--- config.mk ---
export PLATFORM = asap7
export DESIGN_NAME = player_bullet_ctrl
export DESIGN_NICKNAME = d
export VERILOG_FILES = /design/src/rtl/plane_war_pkg.sv /design/src/rtl/bullet_tick_gen.sv /design/src/rtl/player_bullet_ctrl.sv
export SDC_FILE = /design/constraint.sdc
export NUM_CORES = 1
export LEC_CHECK = 0
export ABC_AREA = 1
export BUFFER_PORTS_ARGS = -buffer_cell BUFx2_ASAP7_75t_R
export CAP_MARGIN = 40
export CORE_UTILIZATION = 53
export CORNER = TC
export DETAILED_ROUTE_END_ITERATION = 10
export GPL_TIMING_DRIVEN = 0
export PLACE_DENSITY = 0.75
export SLEW_MARGIN = 10
export SYNTH_ARGS = -nofsm -noshare
export SYNTH_HDL_FRONTEND = slang
export SYNTH_HIERARCHICAL = 1
export SYNTH_MINIMUM_KEEP_SIZE = 0
export SYNTH_SLANG_ARGS = --single-unit
--- constraint.sdc ---
# times in ps, capacitances in fF
create_clock -name clk -period 280 [get_ports clk]
set_clock_uncertainty 10 [all_clocks]
set_input_delay 84 -clock clk [delete_from_list [all_inputs] [get_ports clk]]
set_output_delay 84 -clock clk [all_outputs]
set_load 5 [all_outputs]
--- src/rtl/plane_war_pkg.sv ---
// rtl/plane_war_pkg.sv - shared state encoding and playfield constants for the plane war blocks
package plane_war_pkg;

  typedef enum logic [1:0] {
    IDLE = 2'd0,
    FLY  = 2'd1,
    COOL = 2'd2
  } state_t;

  localparam int SCR_W   = 640;
  localparam int SCR_H   = 480;
  localparam int COORD_W = 10;

endpackage

--- src/rtl/bullet_tick_gen.sv ---
// rtl/bullet_tick_gen.sv - free-running movement tick, one clk wide every TICK_DIV cycles
module bullet_tick_gen #(
  parameter int TICK_DIV = 250000
) (
  input  logic clk,
  input  logic rst,
  output logic tick
);

  localparam int CW = (TICK_DIV > 1) ? $clog2(TICK_DIV) : 1;

  logic [CW-1:0] cnt;

  assign tick = (cnt == CW'(TICK_DIV - 1));

  always_ff @(posedge clk) begin
    if (rst) begin
      cnt <= '0;
    end else if (tick) begin
      cnt <= '0;
    end else begin
      cnt <= cnt + 1'b1;
    end
  end

endmodule

--- src/rtl/player_bullet_ctrl.sv ---
// rtl/player_bullet_ctrl.sv - player bullet launch/move/retire controller feeding the collision judge
// Define PLAYER_BULLET_AUTOFIRE_EN to launch on a held fire level instead of only on a press edge.
module player_bullet_ctrl
  import plane_war_pkg::*;
#(
  parameter int TICK_DIV   = 250000,
  parameter int STEP       = 4,
  parameter int X_OFS      = 20,
  parameter int Y_OFS      = 10,
  parameter int COOL_TICKS = 16
) (
  input  logic               clk,
  input  logic               rst,
  input  logic               fire,
  input  logic [COORD_W-1:0] pp_x,
  input  logic [COORD_W-1:0] pp_y,
  input  logic               hit,
  output logic [COORD_W-1:0] b_x,
  output logic [COORD_W-1:0] b_y,
  output logic               mybullet_en,
  output logic [7:0]         shot_cnt
);

  localparam int CCW = (COOL_TICKS > 1) ? $clog2(COOL_TICKS) : 1;
  localparam logic [COORD_W-1:0] STEP_C     = COORD_W'(STEP);
  localparam logic [COORD_W-1:0] X_OFS_C    = COORD_W'(X_OFS);
  localparam logic [COORD_W-1:0] Y_OFS_C    = COORD_W'(Y_OFS);
  localparam logic [COORD_W-1:0] LAUNCH_MIN = COORD_W'(Y_OFS + STEP);
  localparam logic [CCW-1:0]     COOL_LAST  = CCW'(COOL_TICKS - 1);

  state_t             state, state_n;
  logic [COORD_W-1:0] bx_n, by_n;
  logic [7:0]         shot_n;
  logic [CCW-1:0]     cool_cnt, cool_n;
  logic               fire_s1, fire_sync, fire_dly;
  logic               fire_edge, launch_req, tick;

  bullet_tick_gen #(.TICK_DIV(TICK_DIV)) u_tick (
    .clk  (clk),
    .rst  (rst),
    .tick (tick)
  );

  assign fire_edge = fire_sync & ~fire_dly;

`ifdef PLAYER_BULLET_AUTOFIRE_EN
  assign launch_req = fire_sync;
`else
  assign launch_req = fire_edge;
`endif

  // The bullet exists exactly while flying, so the enable is decoded from state.
  assign mybullet_en = (state == FLY);

  always_ff @(posedge clk) begin
    if (rst) begin
      state     <= IDLE;
      b_x       <= '0;
      b_y       <= '0;
      shot_cnt  <= '0;
      cool_cnt  <= '0;
      fire_s1   <= 1'b0;
      fire_sync <= 1'b0;
      fire_dly  <= 1'b0;
    end else begin
      state     <= state_n;
      b_x       <= bx_n;
      b_y       <= by_n;
      shot_cnt  <= shot_n;
      cool_cnt  <= cool_n;
      fire_s1   <= fire;
      fire_sync <= fire_s1;
      fire_dly  <= fire_sync;
    end
  end

  always_comb begin
    state_n = state;
    bx_n    = b_x;
    by_n    = b_y;
    shot_n  = shot_cnt;
    cool_n  = cool_cnt;
    unique case (state)
      IDLE: begin
        if (launch_req && (pp_y >= LAUNCH_MIN)) begin
          bx_n    = pp_x + X_OFS_C;
          by_n    = pp_y - Y_OFS_C;
          shot_n  = shot_cnt + 8'd1;
          state_n = FLY;
        end
      end
      FLY: begin
        // A hit wins over a coincident tick so the retired position is the one judged.
        if (hit) begin
          cool_n  = '0;
          state_n = COOL;
        end else if (tick) begin
          if (b_y < STEP_C) begin
            cool_n  = '0;
            state_n = COOL;
          end else begin
            by_n = b_y - STEP_C;
          end
        end
      end
      COOL: begin
        if (tick) begin
          if (cool_cnt == COOL_LAST) begin
            cool_n  = '0;
            state_n = IDLE;
          end else begin
            cool_n = cool_cnt + 1'b1;
          end
        end
      end
      default: begin
        state_n = IDLE;
      end
    endcase
  end

endmodule

; ---- Yosys cells after proc, flatten, opt, wreduce, memory -nomap -nowiden
; Cells that the tools add are included.
[word_totals]
elab_cells = 58
inputBits = 24
reg_bits = 55
output_inout_bits = 29
[op_classes]
mux = 18
magnitude_cmp = 2
bitwise_logic = 2
n_reduce_logical = 9
addsub = 6
n_eq_ne = 12
[ops]
columns = cell, count
row1 = $mux 10, 4
row2 = $mux 4, 5
row3 = $pmux 10 s2, 1
row4 = $add 18x1->18 const B, 1
row5 = $eq 18x18->1 const B, 1
row6 = $mux 2, 6
row7 = $add 10x5->10 const B, 1
row8 = $ge 10x4->1 const B, 1
row9 = $lt 10x3->1 const B, 1
row10 = $ne 2x2->1 const B, 5
row11 = $reduce_and 5->1, 2
row12 = $sub 10x3->10 const B, 1
row13 = $sub 10x4->10 const B, 1
row14 = $add 8x1->8 const B, 1
row15 = $pmux 4 s2, 1
row16 = $ne 3x2->1 const B, 2
row17 = $pmux 2 s3, 1
row18 = $add 4x1->4 const B, 1
row19 = $eq 4x4->1 const B, 1
row20 = $reduce_and 4->1, 1
row21 = $reduce_bool 2->1, 2
row22 = $eq 2x1->1 const B, 1
row23 = $eq 2x2->1 const B, 1
row24 = $logic_not 2->1, 1
row25 = other kinds (6), 6

; ---- Depth between registers and ports, before layout
; Gate-level depths: netlist of run 1.
[depth]
ltp_word = 5
depth_mapped = 12
ltp_nobuf = 12

; ---- By module
; Netlist of run 1, hierarchy kept.
[by_module_without_submodules]
columns = mod, n_inst, cells_each, area_per_inst_um2, seq_area_each_um2
row1 = player_bullet_ctrl, 1, 305, 36.348, 10.789
row2 = bullet_tick_gen, 1, 125, 16.082, 5.249

; ---- Worst setup path before layout of run 1
; Ideal clock, no wire load.
[synth_path]
path_type = reg2reg
from = register u_tick.cnt[12]
to = register b_y[6]
path_buffers = 1
stages_incl_launch_ff = 12
slack_ps = -12.5
arrival_time_ps = 261.8
period_less_slack_ps = 292.5
required_ps = 249.3
path_cell_list = DFFHQNx1 > INVx3 > NAND2x1 > NOR2x1 > NAND3x2 > NOR2x1 > AND3x1 > NAND2x1 > OAI21x1 > BUFx6f > OAI21x1 > AOI21x1
[synth_between]
elab_chain_len = 3
[synth_lines]
columns = element, line
row1 = from (decl), bullet_tick_gen.sv:12  ; logic [CW-1:0] cnt;
row2 = from (signal assigned), bullet_tick_gen.sv:22  ; cnt <= cnt + 1'b1;
row3 = $eq 18x18->1, bullet_tick_gen.sv:14  ; assign tick = (cnt == CW'(TICK_DIV - 1));
row4 = named net tick, player_bullet_ctrl.sv:36  ; logic fire_edge, launch_req, tick;
row5 = $ne 2x1->1 (no source line), -
row6 = $reduce_and 5->1 (no source line), -
row7 = to (signal assigned), player_bullet_ctrl.sv:68  ; b_y <= by_n;
row8 = to (decl), player_bullet_ctrl.sv:19  ; output logic [COORD_W-1:0] b_y,
; The timed path passes the listed nets, and every way through them passes these cells.
; A chain may end at the register's enable or synchronous reset.

; ---- Final worst setup path of run 1
[layout_path]
from = register state[1]
to = output port mybullet_en
[layout_between]
elab_chain_len = 1
[layout_lines]
columns = element, line
row1 = from (decl), player_bullet_ctrl.sv:31  ; state_t state, state_n;
row2 = from (signal assigned), player_bullet_ctrl.sv:66  ; state <= state_n;
row3 = $eq 2x1->1, player_bullet_ctrl.sv:53  ; assign mybullet_en = (state == FLY);
row4 = to (decl), player_bullet_ctrl.sv:20  ; output logic mybullet_en,
; Every way passes these cells.

==> flow_metrics.env, run 1 <==
export IMPL_layout_drive_gt1_share_pct=36.09
export IMPL_setup_viol=9
export IMPL_r2r_cells=11
export IMPL_avgSynthCellArea_um2=0.1219
export IMPL_worstHoldPathCells=2
export IMPL_cts_sinks=55
export IMPL_setup_ws_ps=-15.60
export IMPL_finalPower_w=0.0005781
export IMPL_synth_area_um2=52.43
export IMPL_coreArea_um2=96.05
export IMPL_dp_cells=554
export IMPL_wl_per_cell_um=1.490
export IMPL_drt_pass1_iterations=4
export IMPL_h_tree_depth=2
export IMPL_cap_violations=0
export IMPL_ys_seq_elements=55
export IMPL_final_cell_mix="NOR2x1, INVx1, BUFx3"
export IMPL_leakage_nw=61.23
export IMPL_die_height_um=11.95
export IMPL_cts_tree="built"
export IMPL_synth_cell_types=32
export IMPL_num_rows=36
export IMPL_syn_num_nets=454
export IMPL_worst_pin_slew_ps=112.9
export IMPL_cts_buffers=5
export IMPL_postRouteAntennaNets=0
export IMPL_drt_initial_drc_count=45
export IMPL_arrival_ps=202
export IMPL_max_freq_ghz=3.383
export IMPL_status="finished, violations left"
export IMPL_rsz0062_at_grt="true"
export IMPL_reg2reg_from="u_tick/cnt[12]"
export IMPL_routabilityCongestion=0.5309
export IMPL_fin_area_um2=64.02
export IMPL_netSwitchingFraction_pct=32.38
export IMPL_grt_max_degree=19
export IMPL_hold_viol=0
export IMPL_hp_start="fire"
export IMPL_insertion_delay_ps=63
export IMPL_ir_worst_vdd_v=0.003095
export IMPL_finalCritPeriodShare_pct=105.6
export IMPL_crit_type="flop to output port"
export IMPL_power_density_nw_per_um2=9029
export IMPL_post_route_min_period_ps=295.6
export IMPL_cp_slowest_stage_delay_ps=67
export IMPL_wl_m2_um=372
export IMPL_relSlewSlack_pct=64.73
export IMPL_combPwrFrac_pct=29.5
export IMPL_dieWidth_um=11.95
export IMPL_r2r_end="b_y[5]"
export IMPL_clk_pin_slew_ps=56
export IMPL_io_buffers=52
export IMPL_end_kind="output port"
export IMPL_fin_cells=604
export IMPL_final_nets=555
export IMPL_cp_num_buf_inv=3
export IMPL_place_hpwl_um=675
export IMPL_grt_pass1_vias=3607
export IMPL_start_util_pct=54.58
export IMPL_crit_top_cell="BUFx6f"
export IMPL_crit_required_ps=186
export IMPL_worstHoldPathType="input port to flop"
export IMPL_route_m3_wl_um=438
export IMPL_cp_max_fo=2
export IMPL_cts_root_buf="BUFx2"
export IMPL_path_cells="INVx2 > NOR2x1 > BUFx6f > BUFx6f"
export IMPL_switching_power_w=0.0001872
export IMPL_vias=3628
export IMPL_syn_inst=430
export IMPL_synthTopCellsByArea="DFFHQNx1, NOR2x1, NAND2x1, AOI21x1, XOR2x2"
export IMPL_synth_warnings=33
export IMPL_syn_to_final_growth_pct=22.11
export IMPL_cp_start_kind="flop"
export IMPL_cp_top_family="flip-flops"
export IMPL_layout_commonest_cell="NOR2x1"
export IMPL_yosysSeqAreaShare_pct=30.59
export IMPL_min_to="fire_s1"
export IMPL_p_clk_share_pct=26.9
export IMPL_p_seq_share_pct=43.6
export IMPL_wl_m4_um=60
export IMPL_yosysTopAreaCellShare_pct=30.59
export IMPL_grt_pass1_wl_um=1537
export IMPL_clock_tree_buffer_depth=2
export IMPL_yosysTopAreaCell="DFFHQNx1"
export IMPL_wl_um=900
export IMPL_violations="setup timing"
export IMPL_cpMaxStageDelayCell="DFFHQNx1"
export IMPL_reg2reg_setup_slack_ps=-11
export IMPL_drc_errors=0
export IMPL_p_int_w=0.0003909
export IMPL_die_area_um2=142.7
export IMPL_grt_util_all_layers_pct=8.180
export IMPL_grt_ovfl_total=0
export IMPL_finalMaxSlewViolations=0
export IMPL_dpl_instance_area_um2=58.32
export IMPL_io_pins=53
export IMPL_via_per_inst=6.007
export IMPL_diodes=0
export IMPL_ctsHoldBuffers=0
cell type report:
type / count / area (um2)
plain buffers: 9 / 1.210
clock buffers: 7 / 1.006
clock inverters: 1 / 0.3499
fillers: 543 / 32.03
inverters: 71 / 3.310
multi-input cells: 294 / 32.06
flip-flops and latches: 55 / 16.04
well taps: 72 / 2.100
repair buffers: 95 / 7.946
power groups by stage:
stage | clock network [W] | logic [W] | registers, W
after floorplan | 0 | 0.000121 | 0.000264
final | 0.000155 | 0.000171 | 0.000252
after global routing | 0.000164 | 0.000178 | 0.000253
after detailed placement | 0 | 0.000147 | 0.000265
after CTS | 0.000156 | 0.000166 | 0.000252
after global placement | 0 | 0.000147 | 0.000265
through the flow:
| stage | hold WS, ps | worst slack, ps | TNS [ps] | util [%] |
|---|---|---|---|---|
| after detailed placement | 39.54 | -33.78 | -667.1 | 60.72 |
| final | 23.30 | -15.60 | -82.61 | 66.65 |
| after CTS | 20.67 | -14.46 | -97.62 | 65.76 |
| after global routing | 17.73 | -25.05 | -202.4 | 66.65 |
| after global placement | 39.25 | -32.34 | -626.1 | 60.72 |
| after floorplan | 38.86 | -11.22 | -83.03 | - |
kinds of logic (layout without fill, tap and decap cells):
| kind of cell | Yosys count | count (layout) | share of synthesized area [%] |
|---|---|---|---|
| simple gates | 171 | 171 | 32.06 |
| flops | 55 | 55 | 30.59 |
| xor+xnor | 26 | 26 | 7.953 |
| compound gates | 97 | 97 | 20.91 |
| buf+inv | 81 | 183 | 8.482 |
synth_stat cells, drive strengths merged:
library cell  number
NOR2              79
INV               71
DFFHQN            55
NAND2             52
AOI21             31
OAI21             27
XOR2              20
OA21              17
AO21              15
AND2              12
NAND3             11
BUF               10
AND3               6
XNOR2              6
AOI211             5
NOR3               4
OR2                3
OR3                2
AND4               1
AO22               1
OAI22              1
OR4                1
what timing repair did:
| item | CTS | global route |
|---|---|---|
| resized for setup | 15 | 20 |
| endpoints found under the setup margin | 28 | 29 |
| setup buffers | 35 | 7 |
| cloned | 1 | 0 |
| pin swaps | 3 | 8 |
flip-flops by register name, indices dropped and copies added, names as in the netlist:
signal	count
b_x	10
b_y	10
cool_cnt	4
fire_dly	1
fire_s1	1
fire_sync	1
shot_cnt	8
state	2
u_tick/cnt	18
worst register-to-register path, stage delays in order (launching register included):
cell and delay (ps):
DFFHQNx1 71, INVx3 13, NAND2x1 11, NOR2x1 20, NAND3x2 17, NOR2x2 15, AND3x1 28, NAND2x1 12
OAI21x1 20, BUFx3 31, OAI21x1 11, AOI21x1 17
metal layers:
metal	global-route usage (%)	share of wire, %
M3	17.24	49
M7	0	0
M4	1.984	6.7
M2	18.33	41
M6	0	0
M5	2.144	3.1
worst max-delay path by stage:
stage,end,slack [ps],startpoint,depth (start not counted)
5_1_grt,mybullet_en,-25,state[1],4
3_5_place_dp,b_y[6],-34,pp_y[5],9
3_3_place_gp,b_x[4],-32,pp_y[5],9
4_1_cts,mybullet_en,-14,state[1],4
2_1_floorplan,b_y[6],-11,u_tick/cnt[12],11
6_report,mybullet_en,-16,state[1],4
No activity file was read; power rests on OpenSTA's default activity.
==> run 2, diff against run 1 <==
ABC_AREA = default   (was 1)
CORE_UTILIZATION = 52   (was 53)
==> run 2 against run 1 <==
Effect of this change:
- the run still ends with setup timing unresolved
- synthesized cell count decreased by 23%
- largest cell class unchanged
- maximum frequency decreased by 6.6%
- highest routed layer unchanged
- first-iteration DRC count increased by 58%
==> flow_metrics.env, run 2 <==
export IMPL_postRouteAntennaNets=0
export IMPL_cp_max_fo=4
export IMPL_power_density_nw_per_um2=8470
export IMPL_worst_pin_slew_ps=57.22
export IMPL_final_nets=456
export IMPL_worstHoldPathType="input port to flop"
export IMPL_coreArea_um2=80.35
export IMPL_cts_root_buf="BUFx2"
export IMPL_io_pins=53
export IMPL_finalMaxSlewViolations=0
export IMPL_timing_hold_ws_ps=25.36
export IMPL_clock_tree_buffer_depth=2
export IMPL_final_util_pct=66.81
export IMPL_critPathLaunch="u_tick/cnt[15]"
export IMPL_ys_seq_elements=55
export IMPL_r2r_cells=8
export IMPL_drc_errors=0
export IMPL_drt_pass1_iterations=3
export IMPL_setup_ws_ps=-36.59
export IMPL_path_cells="OR4x1 > OR4x1 > NOR3x1 > AND4x1 > AOI22x1 > BUFx6f > AOI211x1 > OA21x2"
export IMPL_dieWidth_um=11.06
export IMPL_clk_pin_slew_ps=47
export IMPL_synth_area_um2=42.65
export IMPL_p_int_w=0.0003312
export IMPL_reg_top3="u_tick/cnt: 18 flops, b_x: 10 flops, b_y: 10 flops"
export IMPL_min_to="fire_s1"
export IMPL_synth_cell_types=37
export IMPL_hp_start="fire"
export IMPL_grt_pass1_vias=3049
export IMPL_violations="setup timing"
export IMPL_syn_to_final_growth_pct=25.88
export IMPL_finalCritPeriodShare_pct=113.1
export IMPL_rsz0062_at_grt="true"
export IMPL_drt_initial_drc_count=71
export IMPL_wl_um=822
export IMPL_final_cell_mix="BUFx2, DFFHQNx1, BUFx3"
export IMPL_diodes=0
export IMPL_p_clk_share_pct=25.1
export IMPL_finalPower_w=0.0004547
export IMPL_cts_tree="built"
export IMPL_grt_max_degree=17
export IMPL_cts_sinks=55
export IMPL_yosysTopAreaCell="DFFHQNx1"
export IMPL_switching_power_w=0.0001235
export IMPL_setup_viol=18
export IMPL_synth_warnings=33
export IMPL_crit_type="flop to flop"
export IMPL_ir_worst_vdd_v=0.004066
export IMPL_via_per_inst=6.581
export IMPL_grt_util_all_layers_pct=8.011
export IMPL_place_hpwl_um=575.2
export IMPL_cp_slowest_stage_delay_ps=62
export IMPL_cp_start_kind="flop"
export IMPL_p_seq_share_pct=53.5
export IMPL_relSlewSlack_pct=82.12
export IMPL_die_height_um=11.06
export IMPL_cts_buffers=5
export IMPL_yosys_top_cells_count="DFFHQNx1, INVx1, AND3x1, OR3x1, AND2x2"
export IMPL_grt_pass1_wl_um=1314
export IMPL_synth_most_common_cell="DFFHQNx1"
export IMPL_insertion_delay_ps=59
export IMPL_num_rows=33
export IMPL_cap_violations=0
export IMPL_synthTopCellsByArea="DFFHQNx1, AND3x1, XNOR2x2, OR3x1, INVx1"
export IMPL_combPwrFrac_pct=21.3
export IMPL_netSwitchingFraction_pct=27.16
export IMPL_wl_per_cell_um=1.647
export IMPL_reg2reg_setup_slack_ps=-37
export IMPL_die_area_um2=122.2
export IMPL_status="finished, violations left"
export IMPL_io_buffers=52
export IMPL_start_util_pct=53.08
export IMPL_top_register="u_tick/cnt"
export IMPL_synth_flop_cell="DFFHQNx1"
export IMPL_crit_top_cell="OR4x1"
export IMPL_cpMaxStageDelayCell="DFFHQNx1"
export IMPL_crit_required_ps=320
export IMPL_syn_inst=330
export IMPL_largest_reg_flops=18
export IMPL_layout_drive_gt1_share_pct=47.11
export IMPL_dpl_instance_area_um2=48.48
export IMPL_routabilityCongestion=0.5226
export IMPL_yosysTopAreaCellShare_pct=37.61
export IMPL_fin_setup_tns_ps=-399.5
export IMPL_post_route_min_period_ps=316.6
export IMPL_yosysSeqAreaShare_pct=37.61
export IMPL_avgSynthCellArea_um2=0.1292
export IMPL_vias=3284
export IMPL_worstHoldPathCells=2
export IMPL_async_flop_share_pct=0
export IMPL_leakage_nw=55.34
export IMPL_h_tree_depth=2
export IMPL_r2r_end="b_y[5]"
export IMPL_end_kind="flop"
export IMPL_reg2reg_from="u_tick/cnt[15]"
export IMPL_fin_area_um2=53.68
export IMPL_syn_num_nets=354
export IMPL_grt_ovfl_total=0
export IMPL_hold_viol=0
export IMPL_layout_commonest_cell="BUFx2"
export IMPL_max_freq_ghz=3.159
export IMPL_arrival_ps=356
## run 2: changes by cell type in the layout (fill, tap and decap cells not counted), sizes merged, moves of 23 or more
cell,before,now
OR3,2,25
NAND2,52,16
AND3,6,29
AOI21,31,1
NOR2,79,5
INV,71,48
## run 2: per-layer routing
metal / track usage, % / routed length [um] / part of all wire, % / up-vias
M1: - / - / - / 1348
M2: 19.44 / 346 / 42 / 1745
M3: 15.19 / 388 / 47 / 160
M4: 2.562 / 64 / 7.8 / 31
M5: 1.945 / 23 / 2.8 / 0
M6: 0 / 0 / 0 / 0
M7: 0 / 0 / 0 / -
## run 2: power groups by stage
| stage | logic [W] | registers [W] | clock network (W) |
|---|---|---|---|
| floorplan | 0.0000627 | 0.000255 | 0 |
| global placement | 0.0000811 | 0.000256 | 0 |
| CTS | 0.0000906 | 0.000243 | 0.000115 |
| global route | 0.000101 | 0.000244 | 0.000121 |
| finish | 0.0000970 | 0.000243 | 0.000114 |
| detailed placement | 0.0000815 | 0.000256 | 0 |
## run 2: cell type report
| class | instances | area [um2] |
|---|---|---|
| tap | 66 | 1.925 |
| buffer | 10 | 1.094 |
| timing repair buffer | 95 | 7.888 |
| clock buffer | 7 | 0.6853 |
| clock inverter | 1 | 0.07290 |
| fill | 417 | 26.67 |
| multi-input combinational | 218 | 23.78 |
| sequential | 55 | 16.07 |
| inverter | 47 | 2.172 |
## run 2: how the worst max path moves through the flow
stage             end  cells past startpoint
2_1_floorplan  b_y[3]                      7
3_3_place_gp   b_y[3]                      7
3_5_place_dp   b_y[3]                      7
4_1_cts        b_y[5]                      8
5_1_grt        b_y[5]                      8
6_report       b_y[5]                      8
## run 2: cells by family (layout without fill, tap and decap cells)
| family | after synthesis | count (layout) | share of synthesized area [%] |
|---|---|---|---|
| flops | 55 | 55 | 37.61 |
| simple gates | 132 | 132 | 29.16 |
| compound gates | 62 | 62 | 17.23 |
| xor+xnor | 24 | 24 | 9.026 |
| buf+inv | 57 | 160 | 6.974 |
## run 2: what timing repair did
item	in CTS	in global routing
setup endpoints to repair	26	40
pin swaps	12	12
gates resized for setup	7	20
setup buffers	22	21
hold buffers	0	0
## run 2: metrics by stage
step	setup slack [ps]	instances
floorplan	-39.94	330
global placement	-59.49	448
detailed placement	-59.29	448
CTS	-39.39	478
global route	-48.99	499
finish	-36.59	499
## run 2: critical path, delay by kind of cell (launching register included)
| kind | cells | cell delay, ps |
|---|---|---|
| buffers and inverters | 1 | 27 |
| AO/OA/AOI/OAI | 3 | 60 |
| AND/OR/NAND/NOR | 4 | 148 |
| flip-flops | 1 | 62 |
==> run 3, diff against run 2 <==
PLACE_DENSITY = 0.78   (was 0.75)
SETUP_SLACK_MARGIN = 10.0   (was default)
==> run 3 against run 2 <==
Effect of this change:
- the run still ends with setup timing unresolved
- cell count grew 1.8%
- cell area is 3.5% higher
- non-clock buffer count increased by 9
- critical path depth unchanged
- total power grew 5.8%
- die area unchanged
- sequential power is essentially flat
- count of clock-buffer cells in the layout grew 1
- combinational power down 0.9%
- hold slack worse by 1.3 ps
- maximum frequency fell by 2.6%
- utilization increased by 2.3 points
- critical endpoint is now b_y[7]
- largest cell class unchanged
==> flow_metrics.env, run 3 (synthesis gave the netlist of run 2 again) <==
export IMPL_post_route_min_period_ps=325.1
export IMPL_layout_drive_gt1_share_pct=50.00
export IMPL_dpl_instance_area_um2=48.54
export IMPL_crit_required_ps=318
export IMPL_cts_sinks=55
export IMPL_postRouteAntennaNets=0
export IMPL_top_register="u_tick/cnt"
export IMPL_n_fill_cell=404
export IMPL_rsz0062_at_grt="true"
export IMPL_finalMaxSlewViolations=0
export IMPL_setup_ws_ps=-45.13
export IMPL_final_nets=465
export IMPL_r2r_cells=8
export IMPL_place_hpwl_um=575.7
export IMPL_cts_tree="built"
export IMPL_drt_pass1_iterations=4
export IMPL_relSlewSlack_pct=81.31
export IMPL_pre_cts_ws_ps=-62.84
export IMPL_die_height_um=11.06
export IMPL_h_tree_depth=2
export IMPL_fin_setup_tns_ps=-571.3
export IMPL_arrival_ps=363
export IMPL_num_rows=33
export IMPL_power_density_nw_per_um2=8660
export IMPL_drt_initial_drc_count=47
export IMPL_grt_ovfl_total=0
export IMPL_combPwrFrac_pct=20.0
export IMPL_routabilityCongestion=0.5258
export IMPL_start_util_pct=53.08
export IMPL_cap_violations=0
export IMPL_worst_pin_slew_ps=59.81
export IMPL_grt_pass1_vias=3116
export IMPL_io_buffers=52
export IMPL_leakage_nw=60.05
export IMPL_end_kind="flop"
export IMPL_grt_pass1_wl_um=1357
export IMPL_critPathLaunch="u_tick/cnt[7]"
export IMPL_ir_worst_vdd_v=0.003219
export IMPL_largest_reg_flops=18
export IMPL_diodes=0
export IMPL_max_freq_ghz=3.076
export IMPL_cp_num_buf_inv=1
export IMPL_cts_root_buf="BUFx2"
export IMPL_clock_tree_buffer_depth=2
export IMPL_cp_start_kind="flop"
export IMPL_setup_viol=20
export IMPL_cp_max_fo=6
export IMPL_path_depth=8
export IMPL_p_clk_share_pct=29.2
export IMPL_crit_path_end="b_y[7]"
export IMPL_wl_per_cell_um=1.687
export IMPL_cts_buffers=5
export IMPL_io_pins=53
export IMPL_vias=3392
export IMPL_r2r_end="b_y[7]"
export IMPL_wl_um=857
export IMPL_reg_top3="u_tick/cnt: 18 flops, b_x: 10 flops, b_y: 10 flops"
export IMPL_insertion_delay_ps=60
export IMPL_path_cells="OR4x1 > OR4x1 > NOR3x1 > AND4x1 > AOI22x1 > BUFx6f > AOI211x1 > OA21x2"
export IMPL_reg2reg_from="u_tick/cnt[7]"
export IMPL_reg2reg_setup_slack_ps=-45
export IMPL_die_area_um2=122.2
export IMPL_coreArea_um2=80.35
export IMPL_via_per_inst=6.677
export IMPL_netSwitchingFraction_pct=25.90
export IMPL_p_int_w=0.0003564
export IMPL_syn_to_final_growth_pct=30.25
export IMPL_status="finished, violations left"
export IMPL_drc_errors=0
export IMPL_cp_slowest_stage_delay_ps=70
export IMPL_grt_max_degree=17
export IMPL_worstHoldPathType="input port to flop"
export IMPL_violations="setup timing"
export IMPL_final_cell_mix="BUFx3, DFFHQNx1, BUFx2"
export IMPL_cpMaxStageDelayCell="DFFHQNx1"
export IMPL_crit_type="flop to flop"
export IMPL_switching_power_w=0.0001246
export IMPL_ctsHoldBuffers=0
export IMPL_cp_top_family="simple AND/OR/NAND/NOR gates"
export IMPL_layout_commonest_cell="BUFx3"
export IMPL_crit_top_cell="OR4x1"
export IMPL_fin_area_um2=55.55
export IMPL_hold_viol=0
export IMPL_grt_util_all_layers_pct=8.239
export IMPL_finalCritPeriodShare_pct=116.1
export IMPL_p_seq_share_pct=50.8
export IMPL_dieWidth_um=11.06
export IMPL_clk_pin_slew_ps=50
run 3: changes by cell type in the layout (fill, tap and decap cells not counted), moves of 2 or more:
cell / previous run / this run
BUFx3: 46 / 55
BUFx2: 55 / 49
BUFx6f: 9 / 15
INVx1: 43 / 37
INVx2: 2 / 8
AND2x2: 19 / 17
AND2x4: 2 / 4
run 3: power by group through the flow:
stage | registers (W) | clock network (W) | logic, W
after detailed placement | 0.000256 | 0 | 0.0000816
after floorplan | 0.000255 | 0 | 0.0000628
after global routing | 0.000245 | 0.000148 | 0.0000999
after CTS | 0.000244 | 0.000141 | 0.0000910
after global placement | 0.000256 | 0 | 0.0000810
final | 0.000244 | 0.000140 | 0.0000961
run 3: final cells by class:
type / instances / area [um2] / area share [%]
Timing Repair Buffer: 104 / 9.113 / 16.40
Multi-Input combinational cell: 218 / 24.07 / 43.33
Inverter: 47 / 2.245 / 4.042
Sequential cell: 55 / 16.07 / 28.92
Buffer: 10 / 1.094 / 1.969
Tap cell: 66 / 1.925 / 3.465
Clock buffer: 8 / 1.035 / 1.864
run 3: repair_timing:
action / in CTS / in global routing
pin swaps: 14 / 19
resized for setup: 33 / 20
endpoints found under the setup margin: 35 / 54
setup buffers: 26 / 26
run 3: layer usage:
layer  up-vias  GRT usage, %  routed length [um]
M1        1366             -                   -
M2        1787         18.87                 323
M3         201         16.20                 422
M4          38         2.989                  81
M5           0         2.150                  29
M6           0             0                   0
M7           -             0                   0
run 3: how the worst min path moves through the flow:
stage | startpoint | endpoint | depth (start not counted)
after floorplan | fire_s1 | fire_sync | 1
after global placement | fire_s1 | fire_sync | 1
after detailed placement | fire_s1 | fire_sync | 1
after CTS | fire | fire_s1 | 2
after global routing | fire | fire_s1 | 2
final | fire | fire_s1 | 2
run 3: through the flow:
step	hold slack [ps]	total power, W	std cells	util, %
5_1_grt	19.02	0.0004928	508	69.13
3_5_place_dp	39.40	0.0003378	448	60.41
6_report	24.04	0.0004811	508	69.13
4_1_cts	23.51	0.0004762	482	65.60
3_3_place_gp	39.93	0.0003371	448	60.41
2_1_floorplan	38.86	0.0003182	330	-
